<file path="src/rtl/sap1_pkg.sv">
// Shared definitions for the SAP-1 controller-sequencer: opcode values,
// sequencer state encoding, control-word layout and next-state/decode helpers.
package sap1_pkg;

   localparam int unsigned OPC_W  = 4;
   localparam int unsigned TS_W   = 6;
   localparam int unsigned CW_W   = 12;

   localparam logic [OPC_W-1:0] OP_LDA = 4'h0;
   localparam logic [OPC_W-1:0] OP_ADD = 4'h1;
   localparam logic [OPC_W-1:0] OP_SUB = 4'h2;
   localparam logic [OPC_W-1:0] OP_OUT = 4'hE;
   localparam logic [OPC_W-1:0] OP_HLT = 4'hF;

   typedef enum logic [2:0] {
      S_IDLE = 3'd0,
      S_T1   = 3'd1,
      S_T2   = 3'd2,
      S_T3   = 3'd3,
      S_T4   = 3'd4,
      S_T5   = 3'd5,
      S_T6   = 3'd6,
      S_HALT = 3'd7
   } sap1_state_e;

   // Control word, MSB first; *_n fields are active-low strobes.
   typedef struct packed {
      logic pc_inc;
      logic pc_en;
      logic mar_ld_n;
      logic ram_en_n;
      logic ir_ld_n;
      logic ir_en_n;
      logic a_ld_n;
      logic a_en;
      logic alu_sub;
      logic alu_en;
      logic b_ld_n;
      logic out_ld_n;
   } sap1_cw_t;

   localparam sap1_cw_t CW_IDLE = '{
      pc_inc:   1'b0, pc_en:   1'b0, mar_ld_n: 1'b1, ram_en_n: 1'b1,
      ir_ld_n:  1'b1, ir_en_n: 1'b1, a_ld_n:   1'b1, a_en:     1'b0,
      alu_sub:  1'b0, alu_en:  1'b0, b_ld_n:   1'b1, out_ld_n: 1'b1
   };

   // Sequencer transition: T1..T5 free-run, run_i gates IDLE->T1 and T6->T1.
   function automatic sap1_state_e sap1_next_state(input sap1_state_e s,
                                                   input logic run,
                                                   input logic hlt);
      sap1_state_e n;
      case (s)
         S_IDLE:  n = run ? S_T1 : S_IDLE;
         S_T1:    n = S_T2;
         S_T2:    n = S_T3;
         S_T3:    n = S_T4;
         S_T4:    n = hlt ? S_HALT : S_T5;
         S_T5:    n = S_T6;
         S_T6:    n = run ? S_T1 : S_IDLE;
         S_HALT:  n = S_HALT;
         default: n = S_IDLE;
      endcase
      return n;
   endfunction

   // One-hot T-state; zero outside T1..T6.
   function automatic logic [TS_W-1:0] sap1_tstate(input sap1_state_e s);
      logic [TS_W-1:0] t;
      case (s)
         S_T1:    t = 6'b000001;
         S_T2:    t = 6'b000010;
         S_T3:    t = 6'b000100;
         S_T4:    t = 6'b001000;
         S_T5:    t = 6'b010000;
         S_T6:    t = 6'b100000;
         default: t = 6'b000000;
      endcase
      return t;
   endfunction

   function automatic logic sap1_op_defined(input logic [OPC_W-1:0] op);
      return (op == OP_LDA) || (op == OP_ADD) || (op == OP_SUB) ||
             (op == OP_OUT) || (op == OP_HLT);
   endfunction

endpackage

</file>
<file path="src/rtl/sap1_ring_counter.sv">
// Six-phase ring counter with IDLE and HALT states.
// Ports: clk_i/rstn_i clock and async active-low reset; i_run continue
// request; i_hlt HLT decoded in T4; o_state current state; o_tstate one-hot
// T1..T6 (0 in IDLE/HALT); o_halt high in HALT.
module sap1_ring_counter
   import sap1_pkg::*;
(
   input  logic              clk_i,
   input  logic              rstn_i,
   input  logic              i_run,
   input  logic              i_hlt,
   output sap1_state_e       o_state,
   output logic [TS_W-1:0]   o_tstate,
   output logic              o_halt
);

   sap1_state_e      r_state;
   logic [TS_W-1:0]  r_tstate;
   logic             r_halt;

   // tstate/halt are registered from the next state so they track r_state.
   always_ff @(posedge clk_i or negedge rstn_i) begin
      if (!rstn_i) begin
         r_state  <= S_IDLE;
         r_tstate <= '0;
         r_halt   <= 1'b0;
      end else begin
         r_state  <= sap1_next_state(r_state, i_run, i_hlt);
         r_tstate <= sap1_tstate(sap1_next_state(r_state, i_run, i_hlt));
         r_halt   <= (sap1_next_state(r_state, i_run, i_hlt) == S_HALT);
      end
   end

   assign o_state  = r_state;
   assign o_tstate = r_tstate;
   assign o_halt   = r_halt;

endmodule

</file>
<file path="src/rtl/sap1_controller.sv">
// SAP-1 controller-sequencer: ring counter plus microcode decode of the
// opcode into the 12-bit control word.
// Ports: clk_i/rstn_i clock and async active-low reset; run_i keep executing;
// opcode_i IR upper nibble; pc_inc_o..out_ld_n_o control word (*_n_o active
// low); tstate_o one-hot T-state; halt_o in HALT; illegal_o undefined opcode
// in T4.
module sap1_controller
   import sap1_pkg::*;
(
   input  logic              clk_i,
   input  logic              rstn_i,
   input  logic              run_i,
   input  logic [OPC_W-1:0]  opcode_i,
   output logic              pc_inc_o,
   output logic              pc_en_o,
   output logic              mar_ld_n_o,
   output logic              ram_en_n_o,
   output logic              ir_ld_n_o,
   output logic              ir_en_n_o,
   output logic              a_ld_n_o,
   output logic              a_en_o,
   output logic              alu_sub_o,
   output logic              alu_en_o,
   output logic              b_ld_n_o,
   output logic              out_ld_n_o,
   output logic [TS_W-1:0]   tstate_o,
   output logic              halt_o,
   output logic              illegal_o
);

   sap1_state_e  w_state;
   logic         w_hlt;
   sap1_cw_t     w_cw;
   logic         w_illegal;

   assign w_hlt = (w_state == S_T4) && (opcode_i == OP_HLT);

   sap1_ring_counter u_ring (
      .clk_i    (clk_i),
      .rstn_i   (rstn_i),
      .i_run    (run_i),
      .i_hlt    (w_hlt),
      .o_state  (w_state),
      .o_tstate (tstate_o),
      .o_halt   (halt_o)
   );

   // Microcode decode; undefined opcodes and HLT leave T4..T6 inactive.
   always_comb begin
      w_cw      = CW_IDLE;
      w_illegal = 1'b0;
      case (w_state)
         S_T1: begin
            w_cw.pc_en    = 1'b1;
            w_cw.mar_ld_n = 1'b0;
         end
         S_T2: w_cw.pc_inc = 1'b1;
         S_T3: begin
            w_cw.ram_en_n = 1'b0;
            w_cw.ir_ld_n  = 1'b0;
         end
         S_T4: begin
            w_illegal = !sap1_op_defined(opcode_i);
            if (opcode_i == OP_LDA || opcode_i == OP_ADD || opcode_i == OP_SUB) begin
               w_cw.ir_en_n  = 1'b0;
               w_cw.mar_ld_n = 1'b0;
            end else if (opcode_i == OP_OUT) begin
               w_cw.a_en     = 1'b1;
               w_cw.out_ld_n = 1'b0;
            end
         end
         S_T5: begin
            if (opcode_i == OP_LDA) begin
               w_cw.ram_en_n = 1'b0;
               w_cw.a_ld_n   = 1'b0;
            end else if (opcode_i == OP_ADD || opcode_i == OP_SUB) begin
               w_cw.ram_en_n = 1'b0;
               w_cw.b_ld_n   = 1'b0;
               // Subtract asserted a phase early so the ALU result settles.
               w_cw.alu_sub  = (opcode_i == OP_SUB);
            end
         end
         S_T6: begin
            if (opcode_i == OP_ADD || opcode_i == OP_SUB) begin
               w_cw.alu_en  = 1'b1;
               w_cw.a_ld_n  = 1'b0;
               w_cw.alu_sub = (opcode_i == OP_SUB);
            end
         end
         default: ;
      endcase
   end

   assign pc_inc_o   = w_cw.pc_inc;
   assign pc_en_o    = w_cw.pc_en;
   assign mar_ld_n_o = w_cw.mar_ld_n;
   assign ram_en_n_o = w_cw.ram_en_n;
   assign ir_ld_n_o  = w_cw.ir_ld_n;
   assign ir_en_n_o  = w_cw.ir_en_n;
   assign a_ld_n_o   = w_cw.a_ld_n;
   assign a_en_o     = w_cw.a_en;
   assign alu_sub_o  = w_cw.alu_sub;
   assign alu_en_o   = w_cw.alu_en;
   assign b_ld_n_o   = w_cw.b_ld_n;
   assign out_ld_n_o = w_cw.out_ld_n;
   assign illegal_o  = w_illegal;

endmodule

</file>
<file path="config.mk">
export PLATFORM = ihp-sg13g2
export DESIGN_NAME = sap1_controller
export DESIGN_NICKNAME = d
export VERILOG_FILES = /design/src/rtl/sap1_pkg.sv /design/src/rtl/sap1_ring_counter.sv /design/src/rtl/sap1_controller.sv
export SDC_FILE = /design/constraint.sdc
export NUM_CORES = 1
export LEC_CHECK = 0
export BUFFER_PORTS_ARGS = -buffer_cell sg13g2_buf_2
export CAP_MARGIN = 40
export CORE_AREA = 20 20 83 86
export CTS_BUF_LIST = sg13g2_buf_16
export DETAILED_ROUTE_END_ITERATION = 10
export DIE_AREA = 0 0 103 106
export PLACE_DENSITY = 0.54
export SYNTH_ARGS = -nofsm -noshare
export SYNTH_HDL_FRONTEND = slang
export SYNTH_HIERARCHICAL = 1
export SYNTH_SLANG_ARGS = --single-unit
export TNS_END_PERCENT = 20
</file>
<file path="constraint.sdc">
create_clock -name clk_i -period 1.45 [get_ports clk_i]
set_clock_uncertainty 0.15 [all_clocks]
set_input_delay 0.2175 -clock clk_i [delete_from_list [all_inputs] [get_ports clk_i]]
set_output_delay 0.2175 -clock clk_i [all_outputs]
set_load 0.03 [all_outputs]
</file>
# Word-level counts from Yosys, hierarchy flattened
# Index checks and enable logic that the tools add are counted.
dict set report totals {
  wordCells 60
  in_bits 7
  regBits 10
}
dict set report classes {
  n_mux 29
  eq_ne 18
  n_reduce_logical 10
}
# cell count
set op_table {}
lappend op_table {{one-hot mux 6 bit (6 select lines)} 1}
lappend op_table {{equality test 3 bit (second input constant)} 8}
lappend op_table {{two-way mux 1 bit} 21}
lappend op_table {{one-hot mux 3 bit (7 select lines)} 1}
lappend op_table {{equality test 3 x 2 -> 1 bit (second input constant)} 4}
lappend op_table {{equality test 4 bit (second input constant)} 2}
lappend op_table {{one-hot mux 1 bit (2 select lines)} 4}
lappend op_table {{equality test 3 x 1 -> 1 bit (second input constant)} 2}
lappend op_table {{logical OR 1 bit} 5}
lappend op_table {{equality test 4 x 1 -> 1 bit (second input constant)} 1}
lappend op_table {{equality test 4 x 2 -> 1 bit (second input constant)} 1}
lappend op_table {{logical NOT 4 bit} 1}
lappend op_table {{two-way mux 2 bit} 2}
lappend op_table {{logical NOT 3 bit} 1}
lappend op_table {{OR reduction 2 bit} 1}
lappend op_table {{logical AND 1 bit} 1}
lappend op_table {{logical NOT 1 bit} 1}

# Depth between registers and ports, before layout
# Gate-level depths: netlist of run 1.
dict set report depth {
  depth_word 7
  mapped_depth 6
  depth_no_buf 6
}

# Cells and area by module
# The synthesis of run 1 kept the hierarchy.
# module seq_area_each_um2 area_per_inst_um2 n_inst cells_per_inst
set modules_own_cells {}
lappend modules_own_cells {sap1_ring_counter 489.9 718.5 1 34}
lappend modules_own_cells {sap1_controller 0.0 350.2 1 35}

# Least setup slack after synthesis of run 1
# Ideal clock, no wire load.
dict set report synth_timing {
  kind {register -> output}
  startpoint {register u_ring.r_state[1], in the netlist u_ring/o_state[1]}
  endpoint {output illegal_o}
  setup_slack_ns 0.222
  path_buffers 0
  t_arrival_ns 0.861
  stages_incl_launch_ff 3
  cell_sequence {dfrbpq_1 nand2b_2 nor4_1}
}
dict set report synth_between {
  elab_chain_len 2
}
# item line
set synth_lines {}
lappend synth_lines {{start: declaration} sap1_ring_counter.sv:17} ;# sap1_state_e r_state;
lappend synth_lines {{start signal: assignment} sap1_ring_counter.sv:28} ;# r_state <= sap1_next_state(r_state, i_run, i_hlt);
lappend synth_lines {{equality test 3 bit} sap1_controller.sv:52} ;# case (w_state)
lappend synth_lines {{two-way mux 1 bit} sap1_controller.sv:52}
lappend synth_lines {{end: declaration} sap1_controller.sv:28} ;# output logic illegal_o
# Every way passes these cells.

# Worst setup path after layout of run 1
dict set report layout_timing {
  startpoint {register u_ring.r_state[1], in the netlist u_ring/o_state[1]}
  endpoint {output a_en_o}
}
dict set report layout_between {
  elab_chain_len 2
}
# item line
set layout_lines {}
lappend layout_lines {{equality test 3 bit} sap1_controller.sv:52}
lappend layout_lines {{two-way mux 1 bit} sap1_controller.sv:52}
lappend layout_lines {{end: declaration} sap1_controller.sv:21} ;# output logic a_en_o,
# Every way passes these cells.

==> impl_metrics.ini, run 1 <==
[run_status]
status = finished clean

[flow_run]
max-cap-violations = 0

[clocking]
cts_tree = built
cts_resized = 0
post-cts-setup-buffers = 0
clkSinkCount = 10
clockBufferDepth = 2
clk_latency_ns = 0.12
clk_pin_slew_worst_paths_ns = 0.02
numCtsBuffers = 3
cts-root-buf = buf_16
holdBufCountCts = 0
h-tree-depth = 1

[finish]
synthToLayoutAreaGrowth_pct = 34.63
fillCellCount = 261
drive_above_1_share_pct = 32.35
diodes = 0
mostFrequentLayoutCells = buf_2, dfrbpq_1, and2_1
layout_commonest_cell = buf_2
layout.nets = 111

[setup_path]
cp_slowest_cell = dfrbpq_1
regToRegStartpoint = u_ring/o_state[1]$_DFF_PN0_
rr_endpoint = u_ring/o_halt$_DFF_PN0_
crit_path_start_kind = flop
r2r_setup_slack_ns = 0.23
criticalPathCategory = flop to output port
endpoint = a_en_o
cp.depth = 4
cp_max_fo = 8
critical_path.max_stage_delay_ns = 0.24
crit_required_ns = 1.08
rr_worst_depth = 6
critPathLaunch = u_ring/o_state[1]$_DFF_PN0_
worstSetupEndpointType = output port
critical-path-top-delay-family = simple AND/OR/NAND/NOR gates
arrival_ns = 0.92
path_cells = nand2b_2 -> nor3_2 -> nor2b_1 -> buf_2
crit_buf_inv = 1

[route]
wl_metal4_um = 21
routed_wl_mm = 2.187
drt_pass1_iterations = 4
route.metal3.wl_mm = 1.202
drt-metal2-wl_um = 963
wl_per_cell_um = 21.44
drt_first_iter_violations = 28
ant_nets = 0
vias = 549
via_per_inst = 5.382
drc = 0

[floorplan]
fp.dieH_um = 106
io_pins = 27
nWellTaps = 0
initial_utilization_pct = 28.32
core_mm2 = 0.003774
fp-row-count = 16
die_area_mm2 = 0.01092
dieWidth_um = 103

[synthesis]
syn_area_per_cell_um2 = 15.49
synth-warning-count = 4
synth_seq_cells = 10
synth_cells = 69
synth_area_mm2 = 0.001069
ys_types = 21
syn_nets = 76
ys_seq_area_share_pct = 45.84

[timing]
drv_fanout = 0
hold_violations = 0
finalCriticalPeriod_ns = 1.292
max_slew_margin_pct = 92.68
clock.fmax_ghz = 0.7740
tightest_slew_ns = 0.1836
setup_viol = 0
slew_viol_final = 0
finalSetupTns_ns = 0
period_share_pct = 89.10
rsz0062_at_grt = false

[power]
p_leak_nw = 150.6
power_mw = 1.551
p_comb_share_pct = 37.2
power_density_mw_per_mm2 = 1078
pwr-share-clk_pct = 24.6
peakVddDrop_uv = 7044
p_sw_share_pct = 31.50
p_int_mw = 1.062
switching_power_mw = 0.4884
pwr-share-seq_pct = 38.3

[grt]
grt_max_degree = 9
track_usage_pct = 2.813
antenna_found_initial = 0
grt_pass1_vias = 549
grt_pass1_wl_mm = 3.297
grt-ovfl-total = 0

[placed_design]
place_congestion = 0.5672
dp_hpwl_mm = 1.845
io_buffers = 26

[worst_hold_path]
hold_class = input port to async pin
kinds of logic (layout without fill, tap and decap cells):
family	after synthesis	count (layout)	synth area share, %
DFF	10	10	45.84
buffers and inverters	7	40	6.961
AOI/OAI and AO/OA	9	9	8.319
and+or+nand+nor	40	40	34.80
xor gates and xnor gates	3	3	4.075
through the flow:
stage                     utilization [%]  instance area, um^2  worst slack [ns]  instances  hold WS, ns
after floorplan                         -                 1069            0.2216         69       0.1645
after global placement              34.52                 1303            0.2410         99       0.2495
after detailed placement            34.52                 1303            0.2365         99       0.2458
after CTS                           38.13                 1439            0.1505        102       0.1411
after global routing                38.13                 1439           0.09507        102       0.1480
final                               38.13                 1439            0.1581        102       0.1421
how the worst min path moves through the flow:
stage | slack, ns | to
final | 0.14 | u_ring/o_tstate[0]$_DFF_PN0_
after global placement | 0.25 | u_ring/o_state[2]$_DFF_PN0_
after global routing | 0.15 | u_ring/o_tstate[0]$_DFF_PN0_
after detailed placement | 0.25 | u_ring/o_state[2]$_DFF_PN0_
after floorplan | 0.16 | u_ring/o_halt$_DFF_PN0_
after CTS | 0.14 | u_ring/o_tstate[0]$_DFF_PN0_
power groups by stage:
stage / combinational, mW / clock (mW) / sequential, mW
2_1_floorplan: 0.362 / 0 / 0.662
3_3_place_gp: 0.584 / 0 / 0.596
3_5_place_dp: 0.587 / 0 / 0.596
4_1_cts: 0.585 / 0.386 / 0.596
5_1_grt: 0.629 / 0.393 / 0.609
6_report: 0.576 / 0.381 / 0.594
registers in the layout, indices dropped and copies added, names as in the netlist:
signal           cells
u_ring/o_tstate      6
u_ring/o_halt        1
u_ring/o_state       3
cell usage after synthesis, drive strengths merged:
master / n / area (um^2)
o21ai: 3 / 27.22
nand3: 2 / 18.14
buf: 2 / 47.17
a21oi: 4 / 36.29
or2: 2 / 18.14
nor2b: 2 / 18.14
nor4: 2 / 21.77
and2: 7 / 63.50
nand3b: 1 / 12.70
nand2b: 5 / 56.25
nor3: 7 / 70.76
inv: 5 / 27.22
xor2: 1 / 14.52
nand2: 5 / 36.29
nor2: 6 / 43.55
or3: 1 / 12.70
a21o: 2 / 25.40
dfrbpq: 10 / 489.9
xnor2: 2 / 29.03
layer usage:
| metal | global-route usage, % | up-vias | part of all wire (%) |
|---|---|---|---|
| Metal1 | - | 303 | - |
| Metal2 | 6.207 | 240 | 44 |
| Metal3 | 5.168 | 6 | 55 |
| Metal4 | 0 | 0 | 0.96 |
| Metal5 | 0 | - | 0 |
worst register-to-register path, delay by kind of cell (launching register included):
kind	cells	stage delay [ns]
flops	1	0.24
compound gates	1	0.08
simple gates	5	0.64
area by class of cell:
| cell class | count | area (um^2) | share of cell area [%] |
|---|---|---|---|
| clock buffer | 3 | 136.1 | 9.458 |
| sequential | 10 | 489.9 | 34.05 |
| inverter | 5 | 27.22 | 1.892 |
| timing repair buffer | 32 | 281.2 | 19.55 |
| multi-input combinational | 52 | 504.4 | 35.06 |
No activity file was read; power rests on OpenSTA's default activity.
==> run 2, diff against run 1 <==
--- a/config.mk
+++ b/config.mk
@@ -13,3 +13,3 @@
 export DIE_AREA = 0 0 103 106
-export PLACE_DENSITY = 0.54
+export GPL_TIMING_DRIVEN = 0
 export SYNTH_ARGS = -nofsm -noshare
==> constraint.sdc (replaced) <==
create_clock -name clk_i -period 1.45 [get_ports clk_i]
set_clock_uncertainty 0.15 [all_clocks]
set_input_delay 0.29 -clock clk_i [delete_from_list [all_inputs] [get_ports clk_i]]
set_output_delay 0.29 -clock clk_i [all_outputs]
set_load 0.03 [all_outputs]
==> impl_metrics.ini, run 2 (same netlist as run 1, synthesis figures left out) <==
[run_status]
status = finished clean

[floorplan]
fp-row-count = 16
die_area_mm2 = 0.01092
io_pins = 27
dieWidth_um = 103
fp.dieH_um = 106
core_mm2 = 0.003774
initial_utilization_pct = 28.32
nWellTaps = 0

[route]
drt_first_iter_violations = 13
drc = 0
vias = 548
wl_per_cell_um = 21.36
drt_pass1_iterations = 3
routed_wl_mm = 2.264
ant_nets = 0
via_per_inst = 5.170

[setup_path]
crit_top_cell = buf_2
regToRegStartpoint = u_ring/o_state[1]$_DFF_PN0_
rr_endpoint = u_ring/o_halt$_DFF_PN0_
critical-path-top-delay-family = simple AND/OR/NAND/NOR gates
crit_buf_inv = 2
critical_path.max_stage_delay_ns = 0.17
r2r_setup_slack_ns = 0.23
arrival_ns = 0.93
path_cells = buf_2 -> nand2b_2 -> nor3_2 -> nor2b_1 -> buf_2
rr_worst_depth = 7
criticalPathCategory = flop to output port
crit_required_ns = 1.01
worstSetupEndpointType = output port
cp_slowest_cell = dfrbpq_1
cp_max_fo = 8
crit_path_start_kind = flop

[timing]
finalSetupTns_ns = 0
setup_viol = 0
period_share_pct = 94.75
rsz0062_at_grt = false
setup_ws_ns = 0.07614
finalCriticalPeriod_ns = 1.374
clock.fmax_ghz = 0.7279
drv_fanout = 0
max_slew_margin_pct = 91.52
slew_viol_final = 0
hold_violations = 0
tightest_slew_ns = 0.2126

[grt]
grt_util_metal4_pct = 0
grt_pass1_vias = 593
grt_max_degree = 9
metal2_usage_pct = 6.759
antenna_found_initial = 0
grt-ovfl-total = 0
use_metal3_pct = 5.365
track_usage_pct = 2.986
grt_pass1_wl_mm = 3.571
top_usage_layer = Metal2

[clocking]
clk_pin_slew_worst_paths_ns = 0.02
clk_latency_ns = 0.12
clockBufferDepth = 2
cts_tree = built
h-tree-depth = 1
clkSinkCount = 10
numCtsBuffers = 3
cts-root-buf = buf_16

[finish]
layout.nets = 115
synthToLayoutAreaGrowth_pct = 41.43
diodes = 0
layout_commonest_cell = buf_2
fin_area_mm2 = 0.001511
fillCellCount = 237
drive_above_1_share_pct = 35.85
largest_reg_flops = 6
mostFrequentLayoutCells = buf_2, dfrbpq_1, and2_1

[placed_design]
dp_hpwl_mm = 1.940
place_ws_ns = 0.08780
place_congestion = 0.5997
io_buffers = 26
place_area_mm2 = 0.001355

[power]
power_density_mw_per_mm2 = 1082
peakVddDrop_uv = 5279
p_leak_nw = 152.6

[worst_hold_path]
hold_class = input port to async pin

[flow_run]
max-cap-violations = 0
==> run 2: changes by cell type in the layout (fill, tap and decap cells not counted) <==
| cell | before | now |
|---|---|---|
| buf_4 | 0 | 1 |
| dfrbpq_1 | 10 | 9 |
| buf_2 | 27 | 28 |
| dfrbpq_2 | 0 | 1 |
| buf_8 | 0 | 2 |
==> run 2: final cells by class <==
| class | instances | area, um^2 | share of cell area, % |
|---|---|---|---|
| sequential | 10 | 491.7 | 32.53 |
| buffer | 2 | 47.17 | 3.121 |
| clock buffer | 3 | 136.1 | 9.004 |
| timing repair buffer | 34 | 304.8 | 20.17 |
| multi-input combinational | 52 | 504.4 | 33.37 |
| inverter | 5 | 27.22 | 1.801 |
==> run 2: worst max path at each step <==
stage	startpoint	end	slack [ns]	cells past startpoint
2_1_floorplan	opcode_i[2]	alu_sub_o	0.12	3
3_5_place_dp	u_ring/o_state[0]$_DFF_PN0_	a_ld_n_o	0.09	6
3_3_place_gp	opcode_i[0]	alu_en_o	0.13	5
4_1_cts	u_ring/o_state[1]$_DFF_PN0_	a_en_o	0.009	5
6_report	u_ring/o_state[1]$_DFF_PN0_	a_en_o	0.08	5
5_1_grt	u_ring/o_state[1]$_DFF_PN0_	a_en_o	0.03	5
==> run 2: report_power, final <==
part / internal [mW] / switching, mW
logic: 0.297 / 0.393
registers: 0.538 / 0.0261
clock network: 0.300 / 0.0807
==> run 2: per-stage QoR <==
| stage | util [%] | power (mW) | std cells | hold WS, ns |
|---|---|---|---|---|
| after floorplan | - | 1.024 | 69 | 0.2094 |
| after global placement | 34.57 | 1.194 | 95 | 0.2446 |
| after detailed placement | 35.91 | 1.242 | 102 | 0.2157 |
| after CTS | 39.57 | 1.631 | 105 | 0.1981 |
| after global routing | 40.05 | 1.726 | 106 | 0.2003 |
| final | 40.05 | 1.635 | 106 | 0.1981 |
==> run 2: timing repair <==
item                                    4_1_cts  5_1_grt
resized for setup                             1        4
setup buffers                                 0        1
hold buffers                                  0        0
endpoints found under the setup margin        1        2
==> run 2: metal layers <==
layer | up-vias | wire (um)
Metal1 | 312 | -
Metal2 | 236 | 1057
Metal3 | 0 | 1206
Metal4 | 0 | 0
Metal5 | - | 0
